--- config.mk ---
export PLATFORM = asap7
export DESIGN_NAME = monitor_scoreboard
export DESIGN_NICKNAME = d
export VERILOG_FILES = /design/src/rtl/monitor_scoreboard.sv
export SDC_FILE = /design/constraint.sdc
export NUM_CORES = 1
export LEC_CHECK = 0
export BUFFER_PORTS_ARGS = -buffer_cell BUFx4_ASAP7_75t_R
export CORE_UTILIZATION = 54
export CORNER = TC
export CTS_CLUSTER_DIAMETER = 8
export CTS_CLUSTER_SIZE = 28
export DETAILED_ROUTE_END_ITERATION = 8
export GPL_TIMING_DRIVEN = 1
export MAX_ROUTING_LAYER = M5
export PLACE_DENSITY = 0.9
export SKIP_CTS_REPAIR_TIMING = 1
export SLEW_MARGIN = 20
export SYNTH_ARGS = -nofsm -noshare
export SYNTH_HDL_FRONTEND = slang
export SYNTH_SLANG_ARGS = --single-unit
--- constraint.sdc ---
# times in ps, capacitances in fF
create_clock -name CLK -period 370 [get_ports CLK]
set_input_delay 37 -clock CLK [delete_from_list [all_inputs] [get_ports CLK]]
set_output_delay 37 -clock CLK [all_outputs]
set_load 1 [all_outputs]
--- src/rtl/monitor_scoreboard.sv ---
`default_nettype none
// ============================================================================
//  Module   : monitor_scoreboard
//  Purpose  : Scoreboard for the reduction check path. It samples the stimulus
//             word in1 and recomputes the expected result (|in1) & (&in1). The
//             expected value is aligned with dut_out through a LATENCY-deep
//             delay line, and each valid sample is compared while in RUN.
//             The block keeps saturating pass/error counters, a sticky fail
//             flag and an optional first-failure capture.
//  Ports    : CLK          clock, all state on posedge
//             RESET        synchronous, active-high
//             start        begin/restart a checking run (from IDLE or DONE)
//             stop         end the run (RUN -> DONE)
//             in_valid     in1 carries a sample this cycle
//             in1          [WIDTH] stimulus word driven to the DUT
//             dut_out      DUT result, LATENCY cycles after its sample
//             state        [2] 00 IDLE, 01 RUN, 10 HALT, 11 DONE
//             check_count  [CNT_W] comparisons performed (saturating)
//             err_count    [CNT_W] mismatches seen (saturating)
//             mismatch     one-cycle pulse per mismatch
//             fail         sticky mismatch flag, cleared by an accepted start
//             fail_data    [WIDTH] in1 of the first mismatching sample
//             fail_cycle   [CNT_W] check_count at the first mismatch
//  Config   : MONITOR_SCOREBOARD_CAPTURE_EN - when defined, fail_data and
//             fail_cycle are registered captures; otherwise they are tied to 0.
//  Revision : 1.0  initial release
// ============================================================================
module monitor_scoreboard #(
  parameter int WIDTH        = 4,
  parameter int LATENCY      = 1,
  parameter int CNT_W        = 16,
  parameter int STOP_ON_FAIL = 0
) (
  input  logic             CLK,
  input  logic             RESET,
  input  logic             start,
  input  logic             stop,
  input  logic             in_valid,
  input  logic [WIDTH-1:0] in1,
  input  logic             dut_out,
  output logic [1:0]       state,
  output logic [CNT_W-1:0] check_count,
  output logic [CNT_W-1:0] err_count,
  output logic             mismatch,
  output logic             fail,
  output logic [WIDTH-1:0] fail_data,
  output logic [CNT_W-1:0] fail_cycle
);

  typedef enum logic [1:0] {
    S_IDLE = 2'b00,
    S_RUN  = 2'b01,
    S_HALT = 2'b10,
    S_DONE = 2'b11
  } state_t;

  localparam logic [CNT_W-1:0] CNT_MAX = '1;

  state_t cur_state;
  logic   run;
  logic   start_accept;
  logic   samp_exp;
  logic   d_valid;
  logic   [WIDTH-1:0] d_data;
  logic   d_exp;
  logic   cmp;
  logic   mis;

  assign state        = cur_state;
  assign run          = (cur_state == S_RUN);
  assign start_accept = start && ((cur_state == S_IDLE) || (cur_state == S_DONE));
  assign samp_exp     = (|in1) & (&in1);

  // Delay line carrying {valid, in1, expected}. Valid bits are cleared on
  // every edge taken outside RUN, which both drops samples left in flight
  // when a run ends and flushes the line before a restarted run.
  generate
    if (LATENCY == 0) begin : g_lat0
      assign d_valid = in_valid;
      assign d_data  = in1;
      assign d_exp   = samp_exp;
    end else begin : g_pipe
      logic [LATENCY-1:0]            v_q;
      logic [LATENCY-1:0]            exp_q;
      logic [LATENCY-1:0][WIDTH-1:0] data_q;

      always_ff @(posedge CLK) begin
        if (RESET || !run) begin
          v_q <= '0;
        end else begin
          v_q[0] <= in_valid;
          for (int k = 1; k < LATENCY; k++) begin
            v_q[k] <= v_q[k-1];
          end
        end
        data_q[0] <= in1;
        exp_q[0]  <= samp_exp;
        for (int k = 1; k < LATENCY; k++) begin
          data_q[k] <= data_q[k-1];
          exp_q[k]  <= exp_q[k-1];
        end
      end

      assign d_valid = v_q[LATENCY-1];
      assign d_data  = data_q[LATENCY-1];
      assign d_exp   = exp_q[LATENCY-1];
    end
  endgenerate

  // Case inequality so that an X/Z on dut_out is reported as a mismatch.
  assign cmp = run && d_valid;
  assign mis = cmp && (dut_out !== d_exp);

  // FSM, counters, mismatch pulse and sticky fail.
  always_ff @(posedge CLK) begin
    if (RESET) begin
      cur_state   <= S_IDLE;
      check_count <= '0;
      err_count   <= '0;
      mismatch    <= 1'b0;
      fail        <= 1'b0;
    end else begin
      mismatch <= 1'b0;
      case (cur_state)
        S_IDLE, S_DONE: begin
          if (start) begin
            cur_state   <= S_RUN;
            check_count <= '0;
            err_count   <= '0;
            fail        <= 1'b0;
          end
        end
        S_RUN: begin
          if (cmp && (check_count != CNT_MAX)) begin
            check_count <= check_count + 1'b1;
          end
          if (mis) begin
            mismatch <= 1'b1;
            fail     <= 1'b1;
            if (err_count != CNT_MAX) begin
              err_count <= err_count + 1'b1;
            end
          end
          // stop wins over halting: a coincident mismatch is still counted.
          if (stop) begin
            cur_state <= S_DONE;
          end else if (mis && (STOP_ON_FAIL != 0)) begin
            cur_state <= S_HALT;
          end
        end
        default: begin
          // HALT: everything frozen until RESET.
        end
      endcase
    end
  end

`ifdef MONITOR_SCOREBOARD_CAPTURE_EN
  // First-failure capture; fail is still 0 on the cycle of the first mismatch.
  always_ff @(posedge CLK) begin
    if (RESET || start_accept) begin
      fail_data  <= '0;
      fail_cycle <= '0;
    end else if (mis && !fail) begin
      fail_data  <= d_data;
      fail_cycle <= check_count;
    end
  end
`else
  assign fail_data  = '0;
  assign fail_cycle = '0;

  // The delayed data word only feeds the capture registers.
  logic unused_capture;
  assign unused_capture = ^{d_data, start_accept};
`endif

endmodule
`default_nettype wire

--- asap7_excerpts/config.mk ---
# Some lines of asap7/config.mk
# A value set with ?= is a default, which the design's own settings replace.
export DONT_USE_CELLS          = *x1p*_ASAP7* *xp*_ASAP7*
export DONT_USE_CELLS          += SDF* ICG*
export IO_PLACER_H             ?= M4
export IO_PLACER_V             ?= M5
export PLACE_DENSITY ?= 0.60
export MIN_ROUTING_LAYER       ?= M2
export MIN_CLK_ROUTING_LAYER   ?= M4
export MAX_ROUTING_LAYER       ?= M7
--- asap7_excerpts/tech.lef ---
# Some lines of asap7/lef/asap7_tech_1x_201209.lef
LAYER M2
  TYPE ROUTING ;
  DIRECTION HORIZONTAL ;
  WIDTH 0.018 ;
  PITCH 0.045 0.036 ;
END M2
LAYER M3
  TYPE ROUTING ;
  DIRECTION VERTICAL ;
  PITCH 0.036 ;
  WIDTH 0.018 ;
END M3
LAYER M4
  TYPE ROUTING ;
  DIRECTION HORIZONTAL ;
  PITCH 0.048 ;
  WIDTH 0.024 ;
END M4
LAYER M5
  TYPE ROUTING ;
  DIRECTION VERTICAL ;
  PITCH 0.048 ;
  WIDTH 0.024 ;
END M5
LAYER M6
  TYPE ROUTING ;
  DIRECTION HORIZONTAL ;
  PITCH 0.064 ;
  WIDTH 0.032 ;
END M6
LAYER M7
  TYPE ROUTING ;
  DIRECTION VERTICAL ;
  PITCH 0.064 ;
  WIDTH 0.032 ;
  TYPE ROUTING ;
  DIRECTION VERTICAL ;
END M7
# Some lines of asap7/lef/asap7sc7p5t_28_R_1x_220121a.lef
SITE asap7sc7p5t
  CLASS CORE ;
  SIZE 0.054 BY 0.270 ;
END asap7sc7p5t
--- asap7_excerpts/setRC.tcl ---
# Some lines of asap7/setRC.tcl
# kohm/um and fF/um, for estimates until the routed wires are extracted.
set_layer_rc -layer M2 -resistance 4.62311E-02 -capacitance 1.84542E-01
set_layer_rc -layer M3 -resistance 3.63251E-02 -capacitance 1.53955E-01
set_layer_rc -layer M4 -resistance 2.03083E-02 -capacitance 1.89434E-01
set_layer_rc -layer M5 -resistance 1.93005E-02 -capacitance 1.71593E-01
set_layer_rc -layer M6 -resistance 1.18619E-02 -capacitance 1.76146E-01
set_layer_rc -layer M7 -resistance 1.25311E-02 -capacitance 1.47030E-01
set_wire_rc -signal -resistance 3.23151E-02 -capacitance 1.73323E-01
set_wire_rc -clock -resistance 5.13971E-02 -capacitance 1.44549E-01
--- asap7_excerpts/cells.lib ---
/* Excerpt of the cell library that the flow read, with its values unchanged. It holds, for a
   selection of cell families, the type with the most instances after synthesis of run 1. Some cells
   of the worst setup path after layout of run 1 are included. Delay tables are given for some arcs
   of that path, cut to the rows and columns near its slews and loads. Where several tables fit an
   arc's edges, the slowest sets its delay; tables that set no delay on this path are left out.
   Units and nominal conditions, the same in each file, are given once. Other cells, attributes and
   tables are omitted. */
/* asap7/lib/NLDM/asap7sc7p5t_INVBUF_RVT_TT_nldm_220122.lib.gz */
library (asap7sc7p5t_INVBUF_RVT_TT_nldm_211120) {
  delay_model : table_lookup;
  capacitive_load_unit (1,ff);
  leakage_power_unit : "1pW";
  time_unit : "1ps";
  voltage_unit : "1V";
  nom_temperature : 25;
  nom_voltage : 0.7;
  operating_conditions (PVT_0P7V_25C) {
    process : 1;
    temperature : 25;
    voltage : 0.7;
  }
  cell (BUFx2_ASAP7_75t_R) {
    area : 0.0729;
    leakage_power () {
      value : 136.426;
    }
    pin (Y) {
      direction : output;
      function : "A";
    }
    pin (A) {
      direction : input;
      capacitance : 0.534279;
      rise_capacitance : 0.534279;
      fall_capacitance : 0.53423;
    }
  }
  cell (INVx1_ASAP7_75t_R) {
    area : 0.04374;
    leakage_power () {
      value : 51.1588;
    }
    pin (Y) {
      direction : output;
      function : "!A";
    }
    pin (A) {
      direction : input;
      capacitance : 0.619928;
      rise_capacitance : 0.619928;
      fall_capacitance : 0.619647;
    }
  }
}
/* asap7/lib/NLDM/asap7sc7p5t_OA_RVT_TT_nldm_211120.lib.gz */
library (asap7sc7p5t_OA_RVT_TT_nldm_211120) {
  lu_table_template (delay_template_7x7_x1) {
    variable_1 : input_net_transition;
    variable_2 : total_output_net_capacitance;
  }
  cell (OA21x2_ASAP7_75t_R) {
    area : 0.10206;
    pin (Y) {
      direction : output;
      function : "(A1 * B) + (A2 * B)";
      timing () {
        related_pin : "A1";
        timing_sense : positive_unate;
        timing_type : combinational;
        cell_rise (delay_template_7x7_x1) {
          index_1 ("10, 20, 40");
          index_2 ("1.44, 2.88");
          values ( \
            "22.5516, 26.2269", \
            "25.8528, 29.4723", \
            "31.4207, 35.1185" \
          );
        }
      }
    }
    pin (A1) {
      direction : input;
      capacitance : 0.554684;
      rise_capacitance : 0.547145;
      fall_capacitance : 0.554684;
    }
    pin (A2) {
      direction : input;
      capacitance : 0.584891;
      rise_capacitance : 0.583924;
      fall_capacitance : 0.584891;
    }
    pin (B) {
      direction : input;
      capacitance : 0.572654;
      rise_capacitance : 0.572654;
      fall_capacitance : 0.565111;
    }
  }
  cell (OA31x2_ASAP7_75t_R) {
    area : 0.2187;
    pin (Y) {
      direction : output;
      function : "(A1 * B1) + (A2 * B1) + (A3 * B1)";
      timing () {
        related_pin : "A2";
        timing_sense : positive_unate;
        timing_type : combinational;
        cell_rise (delay_template_7x7_x1) {
          index_1 ("80, 160");
          index_2 ("1.44, 2.88");
          values ( \
            "45.9848, 50.0532", \
            "59.0798, 63.274" \
          );
        }
      }
    }
    pin (A1) {
      direction : input;
      capacitance : 0.881756;
      rise_capacitance : 0.865563;
      fall_capacitance : 0.881756;
    }
    pin (A2) {
      direction : input;
      capacitance : 0.886317;
      rise_capacitance : 0.871746;
      fall_capacitance : 0.886317;
    }
    pin (A3) {
      direction : input;
      capacitance : 1.06364;
      rise_capacitance : 1.06364;
      fall_capacitance : 1.06217;
    }
    pin (B1) {
      direction : input;
      capacitance : 0.5018;
      rise_capacitance : 0.5018;
      fall_capacitance : 0.494049;
    }
  }
  cell (OAI22x1_ASAP7_75t_R) {
    area : 0.1458;
    pin (Y) {
      direction : output;
      function : "(!A1 * !A2) + (!B1 * !B2)";
      timing () {
        related_pin : "B1";
        timing_sense : negative_unate;
        timing_type : combinational;
        when : "(A1 * A2 * !B2)";
        cell_rise (delay_template_7x7_x1) {
          index_1 ("10, 20, 40, 80");
          index_2 ("5.76, 11.52, 23.04");
          values ( \
            "33.1611, 55.5217, 100.104", \
            "35.9012, 58.2005, 102.816", \
            "41.0828, 63.6485, 108.322", \
            "51.0261, 74.3839, 118.89" \
          );
        }
      }
    }
    pin (A1) {
      direction : input;
      capacitance : 1.07027;
      rise_capacitance : 1.05422;
      fall_capacitance : 1.07027;
    }
    pin (A2) {
      direction : input;
      capacitance : 1.2082;
      rise_capacitance : 1.2082;
      fall_capacitance : 1.20629;
    }
    pin (B1) {
      direction : input;
      capacitance : 0.978748;
      rise_capacitance : 0.977069;
      fall_capacitance : 0.978748;
    }
    pin (B2) {
      direction : input;
      capacitance : 1.12179;
      rise_capacitance : 1.12179;
      fall_capacitance : 1.1063;
    }
  }
}
/* asap7/lib/NLDM/asap7sc7p5t_SEQ_RVT_TT_nldm_220123.lib */
library (asap7sc7p5t_SEQ_RVT_TT_nldm_220123) {
  lu_table_template (delay_template_7x7) {
    variable_1 : input_net_transition;
    variable_2 : total_output_net_capacitance;
  }
  cell (DFFHQNx1_ASAP7_75t_R) {
    area : 0.2916;
    leakage_power () {
      value : 229.737;
    }
    pin (QN) {
      direction : output;
      function : "IQN";
      timing () {
        related_pin : "CLK";
        timing_sense : non_unate;
        timing_type : rising_edge;
        cell_fall (delay_template_7x7) {
          index_1 ("10, 20, 40, 80");
          index_2 ("2.88, 5.76");
          values ( \
            "60.6831, 73.1098", \
            "63.9543, 76.3841", \
            "69.5821, 82.014", \
            "77.3232, 89.7627" \
          );
        }
      }
    }
    pin (CLK) {
      direction : input;
      capacitance : 0.474736;
      rise_capacitance : 0.474467;
      fall_capacitance : 0.474736;
    }
    pin (D) {
      direction : input;
      capacitance : 0.558822;
      rise_capacitance : 0.558822;
      fall_capacitance : 0.555706;
    }
    ff (IQN,IQNN) {
      clocked_on : "CLK";
      next_state : "!D";
    }
  }
}
/* asap7/lib/NLDM/asap7sc7p5t_SIMPLE_RVT_TT_nldm_211120.lib.gz */
library (asap7sc7p5t_SIMPLE_RVT_TT_nldm_211120) {
  lu_table_template (delay_template_7x7_x1) {
    variable_1 : input_net_transition;
    variable_2 : total_output_net_capacitance;
  }
  cell (OR3x1_ASAP7_75t_R) {
    area : 0.08748;
    pin (Y) {
      direction : output;
      function : "(A) + (B) + (C)";
      timing () {
        related_pin : "C";
        timing_sense : positive_unate;
        timing_type : combinational;
        cell_fall (delay_template_7x7_x1) {
          index_1 ("20, 40");
          index_2 ("2.88, 5.76");
          values ( \
            "40.6799, 50.9759", \
            "44.4442, 54.7112" \
          );
        }
      }
    }
    pin (A) {
      direction : input;
      capacitance : 0.591509;
      rise_capacitance : 0.591509;
      fall_capacitance : 0.589412;
    }
    pin (B) {
      direction : input;
      capacitance : 0.553062;
      rise_capacitance : 0.541743;
      fall_capacitance : 0.553062;
    }
    pin (C) {
      direction : input;
      capacitance : 0.553348;
      rise_capacitance : 0.540973;
      fall_capacitance : 0.553348;
    }
  }
  cell (OR4x1_ASAP7_75t_R) {
    area : 0.10206;
    leakage_power () {
      value : 88.8269;
    }
    pin (Y) {
      direction : output;
      function : "(A) + (B) + (C) + (D)";
    }
    pin (A) {
      direction : input;
      capacitance : 0.596175;
      rise_capacitance : 0.596175;
      fall_capacitance : 0.592498;
    }
    pin (B) {
      direction : input;
      capacitance : 0.551855;
      rise_capacitance : 0.541074;
      fall_capacitance : 0.551855;
    }
    pin (C) {
      direction : input;
      capacitance : 0.547777;
      rise_capacitance : 0.537029;
      fall_capacitance : 0.547777;
    }
    pin (D) {
      direction : input;
      capacitance : 0.567232;
      rise_capacitance : 0.554792;
      fall_capacitance : 0.567232;
    }
  }
  cell (OR5x1_ASAP7_75t_R) {
    area : 0.11664;
    pin (Y) {
      direction : output;
      function : "(A) + (B) + (C) + (D) + (E)";
      timing () {
        related_pin : "C";
        timing_sense : positive_unate;
        timing_type : combinational;
        cell_fall (delay_template_7x7_x1) {
          index_1 ("40, 80");
          index_2 ("1.44, 2.88, 5.76, 11.52");
          values ( \
            "54.5835, 61.8386, 73.7033, 94.2386", \
            "61.1034, 68.5777, 80.5696, 101.269" \
          );
        }
      }
    }
    pin (A) {
      direction : input;
      capacitance : 0.516661;
      rise_capacitance : 0.516661;
      fall_capacitance : 0.515297;
    }
    pin (B) {
      direction : input;
      capacitance : 0.469667;
      rise_capacitance : 0.458156;
      fall_capacitance : 0.469667;
    }
    pin (C) {
      direction : input;
      capacitance : 0.468006;
      rise_capacitance : 0.456165;
      fall_capacitance : 0.468006;
    }
    pin (D) {
      direction : input;
      capacitance : 0.468636;
      rise_capacitance : 0.457041;
      fall_capacitance : 0.468636;
    }
    pin (E) {
      direction : input;
      capacitance : 0.505944;
      rise_capacitance : 0.493509;
      fall_capacitance : 0.505944;
    }
  }
}
# --- Yosys cells after proc, flatten, opt, wreduce, memory -nomap -nowiden ---
# Index checks and enable logic that the tools add are counted.
classes:
  n_addsub: 2
  n_eq_ne: 10
  n_mux: 13
  n_bitwise: 2
  n_reduce_logical: 15
op_table:
  columns: ["op", "count"]
  rows:
  - ["16-bit 2-to-1 mux", 4]
  - ["16-bit one-hot mux with 2 select lines", 2]
  - ["16-bit by 1-bit adder with 16-bit output, second input constant", 2]
  - ["16-bit != test, second input constant", 2]
  - ["3-bit AND reduction", 3]
  - ["4-bit AND reduction", 2]
  - ["2-bit by 1-bit != test with 1-bit output, second input constant", 3]
  - ["2-bit 2-to-1 mux", 2]
  - ["2-bit != test, second input constant", 2]
  - ["2-bit one-hot mux with 2 select lines", 1]
  - ["2-bit OR reduction", 2]
  - ["4-bit OR reduction", 1]
  - ["1-bit logical AND", 3]
  - ["1-bit 2-to-1 mux", 3]
  - ["2-bit by 1-bit equality test with 1-bit output, second input constant", 1]
  - ["2-bit equality test, second input constant", 1]
  - ["2-bit zero test", 1]
  - ["1-bit one-hot mux with 2 select lines", 1]
  - ["2-bit nonzero test", 1]
  - ["1-bit AND", 1]
  - ["1-bit zero test", 1]
  - ["1-bit logical OR", 1]
  - ["1-bit case inequality test", 1]
  - ["1-bit NOT", 1]
word_totals:
  ff_bits: 38
  out_inout_bits: 56

# --- Logic depth before layout (Yosys ltp) ---
# Gate-level depths: netlist of run 1.
logic_depth:
  word_depth: 5
  ltp_mapped: 8
  depth_no_buf: 5

# --- Worst setup path before layout of run 1 ---
# Ideal clock, no wire load.
synth_path:
  kind: "flip-flop to flip-flop"
  startpoint: "reg check_count[4]"
  endpoint: "reg check_count[12]"
  arrival_ps: 280.3
  t_required_ps: 348.6
  slack_ps: 68.3
  path_stages_with_launch: 7
  n_path_buf: 1
  period_less_slack_ps: 301.7
  path_cell_list: "DFFHQNx1 > OR4x2 > OR3x2 > OA211x2 > BUFx6f > OR4x2 > NAND3x2"
synth_between:
  elab_chain_len: 4
  word_cells_on_any_way: 7
  cone_classes: "add/sub: 1; eq/ne: 2; mux: 2; reduce/logical: 2"
synth_rtl:
  columns: ["element", "line_no", "source"]
  rows:
  - ["start: declaration", "42", "output logic [CNT_W-1:0] check_count,"]
  - ["start signal: assignment", "135", "check_count <= check_count + 1'b1;"]
  - ["branches (longest 4 deep; another with 16-bit by 1-bit adder with 16-bit output)", null, null]
# Several ways; the timed one is not identified. The select of a mux whose other input is x is not followed.
# A chain may end at the register's enable or synchronous reset.

# --- Worst setup path in the final report of run 1 ---
layout_path:
  startpoint: "reg err_count[2]"
  endpoint: "reg err_count[11]"
layout_between:
  elab_chain_len: 4
  word_cells_on_any_way: 7
  cone_classes: "add/sub: 1; eq/ne: 2; mux: 3; reduce/logical: 1"
layout_rtl:
  columns: ["element", "line_no", "source"]
  rows:
  - ["start: declaration", "43", "output logic [CNT_W-1:0] err_count,"]
  - ["start signal: assignment", "141", "err_count <= err_count + 1'b1;"]
  - ["16-bit by 1-bit adder with 16-bit output", "141", null]
  - ["16-bit 2-to-1 mux", "140", "if (err_count != CNT_MAX) begin"]
  - ["16-bit 2-to-1 mux", "137", "if (mis) begin"]
  - ["16-bit one-hot mux with 2 select lines", "124", "case (cur_state)"]
# Parallel ways exist; a longest one is shown, timed or not. The select of a mux whose other input is x is not followed.

# --- Cells and area after synthesis of run 1, for the excerpt's cell types ---
synth_cell_usage:
  columns: ["cell_type", "count", "area_um2"]
  rows:
  - ["INVx1", 40, 1.750]
  - ["DFFHQNx1", 38, 11.081]
  - ["BUFx2", 26, 1.895]
  - ["OR4x1", 14, 1.429]
  - ["OR3x1", 12, 1.050]
  - ["OR5x1", 9, 1.050]
  - ["OA21x2", 8, 0.816]
  - ["OAI22x1", 2, 0.292]
  - ["OA31x2", 1, 0.219]
  - ["types not in the excerpt (27)", 123, 13.370]
  - ["all cells", 273, 32.951]

# --- Worst setup path after layout of run 1, arc by arc ---
# With extracted wires. A load is pins plus wire; the timer also models wire resistance, so a delay can differ from the table's value at that load.
layout_path_start:
  kind: "flip-flop to flip-flop"
  launch_clk_at_ps: 51.7
layout_path_arcs:
  columns: ["cell_type", "arc", "edges", "input_wire_delay_ps", "input_transition_ps", "load_fF", "cell_delay_ps"]
  rows:
  - ["DFFHQNx1", "CLK -> QN", "rise -> fall", 0.0, 32.0, 3.83, 71.3]
  - ["OR5x1", "C -> Y", "fall -> fall", 0.2, 42.3, 3.25, 63.6]
  - ["OR3x1", "C -> Y", "fall -> fall", 0.4, 35.2, 3.49, 45.7]
  - ["OAI22x1", "B1 -> Y", "fall -> rise", 0.1, 31.8, 13.38, 67.4]
  - ["OA31x2", "A2 -> Y", "rise -> rise", 1.0, 130.8, 0.64, 52.0]
  - ["OA21x2", "A1 -> Y", "rise -> rise", 0.0, 12.7, 0.65, 21.4]
layout_capture:
  arrival_ps: 374.8
  t_required_ps: 411.1
  slack_ps: 36.3

==> results of run 1 <==
==> synthesized netlist by cell type <==
cell,count,share of area [%]
NAND2x1,1,0.27
XNOR2x2,1,0.49
MAJx2,1,0.40
AO221x2,6,2.9
TIELOx1,1,0.13
AO31x2,1,0.71
AND3x1,10,2.7
OA211x2,7,2.5
OA31x2,1,0.66
OR5x1,9,3.2
AO21x1,12,3.2
NOR3x1,2,0.97
NAND2x2,1,0.44
OR4x2,3,1.1
AND4x1,8,2.5
OAI22x1,2,0.88
BUFx2,26,5.8
NAND3x2,1,0.88
AND5x1,3,1.1
AOI21x1,6,2.1
OR2x2,9,2.4
OR3x2,1,0.31
BUFx6f,3,1.3
OA21x2,8,2.5
OAI21x1,10,3.5
INVx2,2,0.35
INVx1,40,5.3
OA22x2,3,1.3
DFFHQNx1,38,34
OR3x1,12,3.2
OR4x1,14,4.3
AND2x2,13,3.5
OR2x4,2,0.71
NOR2x1,9,2.4
AO22x1,5,2.0
BUFx3,2,0.53
==> worst max-delay path, cell delays in order, from the launching register on <==
cell	delay (ps)
DFFHQNx1	71
OR5x1	64
OR3x1	46
OAI22x1	67
OA31x2	52
OA21x2	21
==> flip-flops by register name, indices dropped and copies added, names as in the netlist <==
register / cells
mismatch: 1
d_exp: 1
d_valid: 1
state: 2
fail: 1
err_count: 16
check_count: 16
==> kinds of logic (layout without fill, tap and decap cells) <==
family	Yosys count	after routing	share of synthesized area, %
xor gates and xnor gates	1	1	0.4867
and+or+nand+nor	98	98	29.78
AOI/OAI and AO/OA	61	61	22.30
adders and majority gates	1	1	0.3982
buffers and inverters	73	98	13.27
DFF	38	38	33.63
other	1	20	0.1327
==> final timing paths <==
| kind | end | slack [ps] | cells after the start |
|---|---|---|---|
| setup / recovery | err_count[11] | 36 | 5 |
| hold / removal | check_count[1] | 6 | 2 |
| hold reg to reg | check_count[5] | 55 | 1 |
| setup reg to reg | err_count[11] | 36 | 5 |
==> layout by cell type (no fill, tap or decap), types with 7 or more instances in the layout <==
cell       n
BUFx4     45
INVx1     40
DFFHQNx1  38
TIELOx1   20
OR4x1     14
AND2x2    13
OR3x1     12
AO21x1    12
AND3x1    10
OAI21x1   10
OR5x1      9
NOR2x1     9
OR2x2      9
BUFx2      9
AND4x1     8
OA21x2     8
OA211x2    7
==> final cells by class <==
type                    instances  area, µm²
fillers                       317      20.46
multi-input cells             161      17.45
repair buffers                 49      4.913
well taps                      56      1.633
inverters                      42      1.866
flip-flops and latches         38      11.08
tie cells                      20     0.8748
clock buffers                   7     0.5103
==> routing by layer <==
| metal | vias to the layer above | wire length [µm] |
|---|---|---|
| M7 | - | 0 |
| M6 | 0 | 0 |
| M5 | 0 | 24 |
| M4 | 39 | 63 |
| M3 | 177 | 316 |
| M2 | 1316 | 246 |
| M1 | 1015 | - |
==> report_power, final <==
part	switching [W]	leakage, nW	internal, W
Clock	0.0000373	0.477	0.0000191
Combinational	0.0000166	28.2	0.0000134
Sequential	0.00000306	8.34	0.000123
Total	0.0000570	37.0	0.000156
==> stage by stage <==
step,util [%],cells,power [W],hold WS [ps]
global route,65.20,373,0.0002178,2.607
finish,65.20,373,0.0002126,5.654
CTS,64.96,371,0.0002120,2.444
floorplan,-,292,0.0001582,39.05
global placement,64.09,364,0.0001606,55.49
detailed placement,64.09,364,0.0001609,55.91
==> impl_metrics.env, run 1 <==
export IMPL_skew_ps=4.786
export IMPL_grt_util_m3_pct=16.24
export IMPL_global_route_usage_total_pct=10.84
export IMPL_slew_violations=0
export IMPL_drive_above_1_share_pct=36.59
export IMPL_cts_tree="built"
export IMPL_dp_hpwl_um=516.5
export IMPL_syn_to_final_growth_pct=16.33
export IMPL_overflow=0
export IMPL_coreArea_um2=58.79
export IMPL_cp_max_fo=18
export IMPL_pre_cts_slack_ps=41.61
export IMPL_final_nets=327
export IMPL_yosys_cell_types_count=36
export IMPL_hold_path_startpoint="RESET"
export IMPL_drtIter0Drc=76
export IMPL_crit_path_end_kind="flip-flop"
export IMPL_diodes=0
export IMPL_drv_cap=0
export IMPL_setup_ws_ps=36.27
export IMPL_cts_num_sinks=38
export IMPL_post_route_min_period_ps=333.7
export IMPL_numPortBuffers=45
export IMPL_grt_max_degree=19
export IMPL_m2_usage_pct=19.11
export IMPL_drc=0
export IMPL_first_pass_iters=4
export IMPL_cts_buffers=5
export IMPL_gp_congestion=0.5793
export IMPL_grt_pass1_wl_um=1071
export IMPL_reg2reg_from="err_count[2]"
export IMPL_timing_setup_tns_ps=0
export IMPL_timing_slew_headroom_pct=59.06
export IMPL_p_leak_nw=37.05
export IMPL_wire_per_inst_um=1.740
export IMPL_required_ps=411
export IMPL_period_share_pct=90.20
export IMPL_cp_start_kind="flip-flop"
export IMPL_die_area_um2=96.26
export IMPL_route_vias_total=2547
export IMPL_timing_fmax_mhz=2996
export IMPL_power_density_nw_per_um2=5547
export IMPL_yosys_warnings=1
export IMPL_worst_slew_pin_slew_ps=131.0
export IMPL_globalRoute_busiestLayer="M2"
export IMPL_place_area_um2=37.67
export IMPL_critical_path_class="reg2reg"
export IMPL_ys_seq_elements=38
export IMPL_hold_path_class="in2reg"
export IMPL_die_w_um=9.811
export IMPL_cts_root_buf="BUFx2"
export IMPL_wl_um=649
export IMPL_io_pins=66
export IMPL_clk_path_buf_depth=2
export IMPL_clk_latency_ps=52
export IMPL_crit_start="err_count[2]"
export IMPL_postSynthCellCount=273
export IMPL_status="complete, no violations"
export IMPL_seq_area_frac_synth_pct=33.63
export IMPL_peakVddDrop_v=0.001699
export IMPL_fp_dieH_um=9.811
export IMPL_rows=28
export IMPL_grt_pass1_vias=2385
export IMPL_synthesis_area_um2=32.95
export IMPL_avgViaCountPerCell=6.828
export IMPL_use_m4_pct=2.430
export IMPL_avgSynthCellArea_um2=0.1207
export IMPL_final_cell_area_um2=38.33
export IMPL_arrival_ps=375
export IMPL_finalHoldViolCount=0
export IMPL_htree_num_levels=2
export IMPL_ant_nets=0
export IMPL_path_clk_slew_ps=32
export IMPL_initial_core_util_pct=56.05
export IMPL_rsz0062_at_grt="no"
export IMPL_setup_viol=0
Note: power is estimated with default switching activity, not from simulation.
==> inputs of run 2 (changes only) <==
ABC_AREA = 1   (was unset)
ABC_CLOCK_PERIOD_IN_PS = 340   (was unset)
CORE_UTILIZATION = 55   (was 54)
clock period = 340 ps   (was 370 ps; I/O delays follow)
==> impl_metrics.env, run 2 <==
export IMPL_holdPathStages=2
export IMPL_drive_above_1_share_pct=29.32
export IMPL_timing_fmax_mhz=3217
export IMPL_pwr_share_comb_pct=21.0
export IMPL_first_pass_iters=4
export IMPL_die_w_um=10.23
export IMPL_syn_to_final_growth_pct=17.04
export IMPL_switchingPower_w=0.00008521
export IMPL_total_power_w=0.0002783
export IMPL_cts_num_sinks=38
export IMPL_yosys_cell_types_count=30
export IMPL_htree_num_levels=2
export IMPL_ant_nets=0
export IMPL_required_ps=378
export IMPL_ys_seq_elements=38
export IMPL_hold_path_class="in2reg"
export IMPL_grt_pass1_vias=2469
export IMPL_r2r_setup_slack_ps=29
export IMPL_hold_path_startpoint="RESET"
export IMPL_timing_setup_tns_ps=0
export IMPL_crit_path_end_kind="flip-flop"
export IMPL_p_int_w=0.0001930
export IMPL_rsz0062_at_grt="no"
export IMPL_route_vias_total=2477
export IMPL_coreArea_um2=66.05
export IMPL_wire_per_inst_um=1.466
export IMPL_synth_common_cells="INVx1 (47), NAND2x1 (39), DFFHQNx1 (38), NOR2x1 (34), AOI21x1 (31)"
export IMPL_arrival_ps=348
export IMPL_r2r_end="check_count[4]"
export IMPL_post_route_min_period_ps=310.9
export IMPL_synthFlopType="DFFHQNx1"
export IMPL_fill_cells=359
export IMPL_crit_chain="NOR2x2 -> NAND2x2 -> NOR2x2 -> AOI21x1 -> OAI21x1 -> BUFx6f -> INVx2 -> NAND2x1 -> AOI21x1"
export IMPL_cts_tree="built"
export IMPL_yosys_warnings=1
export IMPL_diodes=0
export IMPL_pwr_share_seq_pct=50.5
export IMPL_synth_most_common_cell="INVx1"
export IMPL_p_leak_nw=39.22
export IMPL_drtIter0Drc=46
export IMPL_cp_start_kind="flip-flop"
export IMPL_clk_path_buf_depth=2
export IMPL_drv_cap=0
export IMPL_postSynthCellCount=312
export IMPL_die_area_um2=104.6
export IMPL_switching_share_pct=30.62
export IMPL_synth_area_leaders="DFFHQNx1 (30%), AOI21x1 (9.7%), NAND2x1 (9.2%)"
export IMPL_skew_ps=5.406
export IMPL_worst_slew_pin_slew_ps=66.34
export IMPL_crit_slowest_cell="DFFHQNx1"
export IMPL_layout_common_cells="INVx1 (47), BUFx4 (45), NAND2x1 (39)"
export IMPL_fp_dieH_um=10.23
export IMPL_grt_max_degree=23
export IMPL_drc=0
export IMPL_avgSynthCellArea_um2=0.1193
export IMPL_final_nets=374
export IMPL_status="complete, no violations"
export IMPL_synth_largest_area_cell="DFFHQNx1"
export IMPL_ys_async_sr_fraction_pct=0
export IMPL_wl_um=623
export IMPL_gp_congestion=0.5812
export IMPL_avgViaCountPerCell=5.828
export IMPL_power_density_nw_per_um2=6387
export IMPL_fin_util_pct=65.96
export IMPL_slew_violations=0
export IMPL_setup_viol=0
export IMPL_overflow=0
export IMPL_initial_core_util_pct=56.36
export IMPL_numPortBuffers=45
export IMPL_io_pins=66
export IMPL_cp_max_fo=22
export IMPL_dp_hpwl_um=521.7
export IMPL_reg2reg_from="check_count[0]"
export IMPL_slowest_delay_ps=82
export IMPL_clk_latency_ps=53
export IMPL_final_common_cell="INVx1"
export IMPL_synthesis_area_um2=37.22
export IMPL_synth_top_area_share_pct=29.77
export IMPL_p_clk_share_pct=28.5
export IMPL_hold_end="check_count[3]"
export IMPL_grt_pass1_wl_um=1047
export IMPL_cts_root_buf="BUFx2"
export IMPL_period_share_pct=91.43
export IMPL_seq_area_frac_synth_pct=29.77
export IMPL_critical_path_class="reg2reg"
export IMPL_global_route_usage_total_pct=10.21
export IMPL_reg2reg_depth=9
export IMPL_path_clk_slew_ps=37
export IMPL_cts_buffers=5
export IMPL_peakVddDrop_v=0.001729
export IMPL_finalHoldViolCount=0
export IMPL_rows=30
export IMPL_timing_slew_headroom_pct=79.27
## run 2: cell count changes after synthesis, moves of 11 or more
cell / previous run / this run
NOR2x1: 9 / 34
OR3x1: 12 / 1
AOI21x1: 6 / 31
NAND2x1: 1 / 39
XOR2x2: 0 / 12
OR4x1: 14 / 0
## run 2: how the worst max path moves through the flow
stage,startpoint,to,slack [ps]
2_1_floorplan,check_count[0],check_count[12],56
3_3_place_gp,err_count[0],err_count[2],40
3_5_place_dp,check_count[0],check_count[4],35
4_1_cts,check_count[0],check_count[4],31
5_1_grt,check_count[0],check_count[4],16
6_report,check_count[0],check_count[4],29
## run 2: area by class of cell
type | instances | area, µm² | area share [%]
multi-input combinational | 193 | 21.33 | 48.96
inverter | 51 | 2.304 | 5.288
sequential | 38 | 11.08 | 25.44
tie | 20 | 0.8748 | 2.008
tap | 60 | 1.750 | 4.016
clock buffer | 8 | 0.7582 | 1.740
timing repair buffer | 55 | 5.468 | 12.55
## run 2: power by group through the flow
| stage | clock network, W | registers [W] | logic, W |
|---|---|---|---|
| 5_1_grt | 0.0000848 | 0.000141 | 0.0000612 |
| 3_3_place_gp | 0 | 0.000146 | 0.0000574 |
| 4_1_cts | 0.0000798 | 0.000141 | 0.0000579 |
| 3_5_place_dp | 0 | 0.000147 | 0.0000578 |
| 2_1_floorplan | 0 | 0.000146 | 0.0000518 |
| 6_report | 0.0000792 | 0.000141 | 0.0000584 |
## run 2: through the flow
| step | instance area (µm²) | hold WS, ps | std cells | worst slack [ps] |
|---|---|---|---|---|
| final | 43.57 | 8.843 | 425 | 29.12 |
| after global routing | 43.57 | 4.799 | 425 | 16.20 |
| after CTS | 43.27 | -1.631 | 421 | 30.64 |
| after detailed placement | 42.52 | 58.45 | 413 | 34.69 |
| after global placement | 42.52 | 56.52 | 413 | 39.61 |
| after floorplan | 38.05 | 36.05 | 331 | 56.38 |
## run 2: critical path: cells and delay by family (launching register included)
kind,cells,cell delay [ps]
DFF,1,82
and+or+nand+nor,4,102
AOI/OAI and AO/OA,3,45
buffers and inverters,2,62
## run 2: layer usage
layer	up-vias	wire length, µm	track usage, %
M4	42	60	2.845
M3	128	294	15.37
M5	0	38	3.128
M1	1045	-	-
M2	1262	230	16.97
M6	0	0	-
M7	-	0	-
## run 2: cells by family (layout without fill, tap and decap cells)
family | after synthesis | in the layout | synth area share, %
simple gates | 114 | 114 | 31.22
buf+inv | 80 | 114 | 12.81
compound gates | 66 | 66 | 20.49
flops | 38 | 38 | 29.77
xor+xnor | 13 | 13 | 5.601
other cells | 1 | 20 | 0.1175
==> inputs of run 3 (changes only) <==
CTS_BUF_LIST = BUFx16f_ASAP7_75t_R   (was unset)
RECOVER_POWER = 50   (was unset)
TNS_END_PERCENT = 50   (was unset)
==> impl_metrics.env, run 3 (same netlist as run 2, synthesis figures left out) <==
export IMPL_fin_util_pct=66.93
export IMPL_cts_root_buf="BUFx16f"
export IMPL_first_pass_iters=4
export IMPL_coreArea_um2=66.05
export IMPL_cts_num_sinks=38
export IMPL_gp_congestion=0.5812
export IMPL_period_share_pct=90.36
export IMPL_total_power_w=0.0003597
export IMPL_avgViaCountPerCell=5.907
export IMPL_clk_path_buf_depth=2
export IMPL_drc=0
export IMPL_crit_slowest_cell="DFFHQNx1"
export IMPL_layout_common_cells="INVx1 (49), BUFx4 (45), NAND2x1 (39)"
export IMPL_power_density_nw_per_um2=8137
export IMPL_timing_fmax_mhz=3255
export IMPL_fill_cells=355
export IMPL_timing_setup_tns_ps=0
export IMPL_setup_viol=0
export IMPL_rows=30
export IMPL_worst_slew_pin_slew_ps=70.26
export IMPL_slew_violations=0
export IMPL_r2r_setup_slack_ps=33
export IMPL_grt_pass1_vias=2502
export IMPL_hold_path_class="in2reg"
export IMPL_cp_max_fo=10
export IMPL_diodes=0
export IMPL_worst_path_buf_inv=3
export IMPL_dp_hpwl_um=521.7
export IMPL_fp_dieH_um=10.23
export IMPL_skew_ps=2.578
export IMPL_die_w_um=10.23
export IMPL_peakVddDrop_v=0.003306
export IMPL_wl_um=652
export IMPL_post_route_min_period_ps=307.2
export IMPL_crit_family="buffers and inverters"
export IMPL_grt_max_degree=23
export IMPL_wire_per_inst_um=1.549
export IMPL_finalHoldViolCount=0
export IMPL_drv_cap=0
export IMPL_timing_slew_headroom_pct=78.04
export IMPL_path_clk_slew_ps=11
export IMPL_io_pins=66
export IMPL_drtIter0Drc=59
export IMPL_r2r_end="err_count[0]"
export IMPL_rsz0062_at_grt="no"
export IMPL_final_common_cell="INVx1"
export IMPL_syn_to_final_growth_pct=18.76
export IMPL_global_route_usage_total_pct=10.64
export IMPL_overflow=0
export IMPL_cp_start_kind="flip-flop"
export IMPL_reg2reg_from="state[1]"
export IMPL_p_leak_nw=40.53
export IMPL_status="complete, no violations"
export IMPL_required_ps=366
export IMPL_die_area_um2=104.6
export IMPL_grt_pass1_wl_um=1079
export IMPL_htree_num_levels=2
export IMPL_critical_path_class="reg2reg"
export IMPL_cts_tree="built"
export IMPL_numPortBuffers=45
export IMPL_final_nets=370
export IMPL_route_vias_total=2487
export IMPL_drive_above_1_share_pct=27.98
export IMPL_hold_path_startpoint="in1[2]"
export IMPL_holdPathStages=2
export IMPL_hold_end="d_exp"
export IMPL_crit_path_end_kind="flip-flop"
export IMPL_ant_nets=0
export IMPL_clk_latency_ps=40
export IMPL_arrival_ps=334
export IMPL_initial_core_util_pct=56.36
export IMPL_reg2reg_depth=9
export IMPL_slowest_delay_ps=53
export IMPL_cts_buffers=5
export IMPL_path_common_cell="AOI21x1"
export IMPL_crit_chain="INVx1 -> NOR2x1 -> BUFx2 -> OAI21x1 -> NAND2x1 -> AOI21x1 -> BUFx3 -> AO21x1 -> AOI21x1"
run 3: cell types whose count changed in the layout (fill, tap and decap cells not counted), sizes merged:
cell  change
INV       +3
BUF       -7
run 3: worst max path at each step:
stage	from	endpoint	slack, ps	depth (start not counted)
6_report	state[1]	err_count[0]	33	9
5_1_grt	state[1]	err_count[0]	21	9
4_1_cts	err_count[0]	err_count[11]	36	8
3_5_place_dp	check_count[0]	check_count[4]	35	9
3_3_place_gp	err_count[0]	err_count[2]	40	8
2_1_floorplan	check_count[0]	check_count[12]	56	8
run 3: per-stage QoR:
stage | worst slack [ps] | area (µm²) | instances | hold WS [ps]
floorplan | 56.38 | 38.05 | 331 | 36.05
global placement | 39.61 | 42.52 | 413 | 56.52
detailed placement | 34.69 | 42.52 | 413 | 58.45
CTS | 35.84 | 44.28 | 421 | 18.84
global route | 20.83 | 44.21 | 421 | 17.92
finish | 32.77 | 44.21 | 421 | 18.80
run 3: layer usage:
layer  track usage, %  routed length (µm)  vias up
M4              2.885                  62       45
M1                  -                   -     1037
M2              17.30                 235     1274
M7                  -                   0        -
M6                  -                   0        0
M3              16.30                 314      131
M5              3.420                  39        0
run 3: where the power goes:
part | total [W] | switching, W | internal, W
clock network | 0.000158 | 0.0000550 | 0.000103
logic | 0.0000579 | 0.0000370 | 0.0000208
registers | 0.000143 | 0.00000459 | 0.000139
total | 0.000360 | 0.0000966 | 0.000263
run 3: cell type report:
class / count / area, µm² / share of cell area (%)
Clock buffer: 5 / 1.604 / 3.628
Sequential cell: 38 / 11.08 / 25.07
Clock inverter: 3 / 0.1604 / 0.3628
Multi-Input combinational cell: 193 / 21.33 / 48.25
Tie cell: 20 / 0.8748 / 1.979
Tap cell: 60 / 1.750 / 3.958
Inverter: 51 / 2.274 / 5.145
Timing Repair Buffer: 51 / 5.132 / 11.61
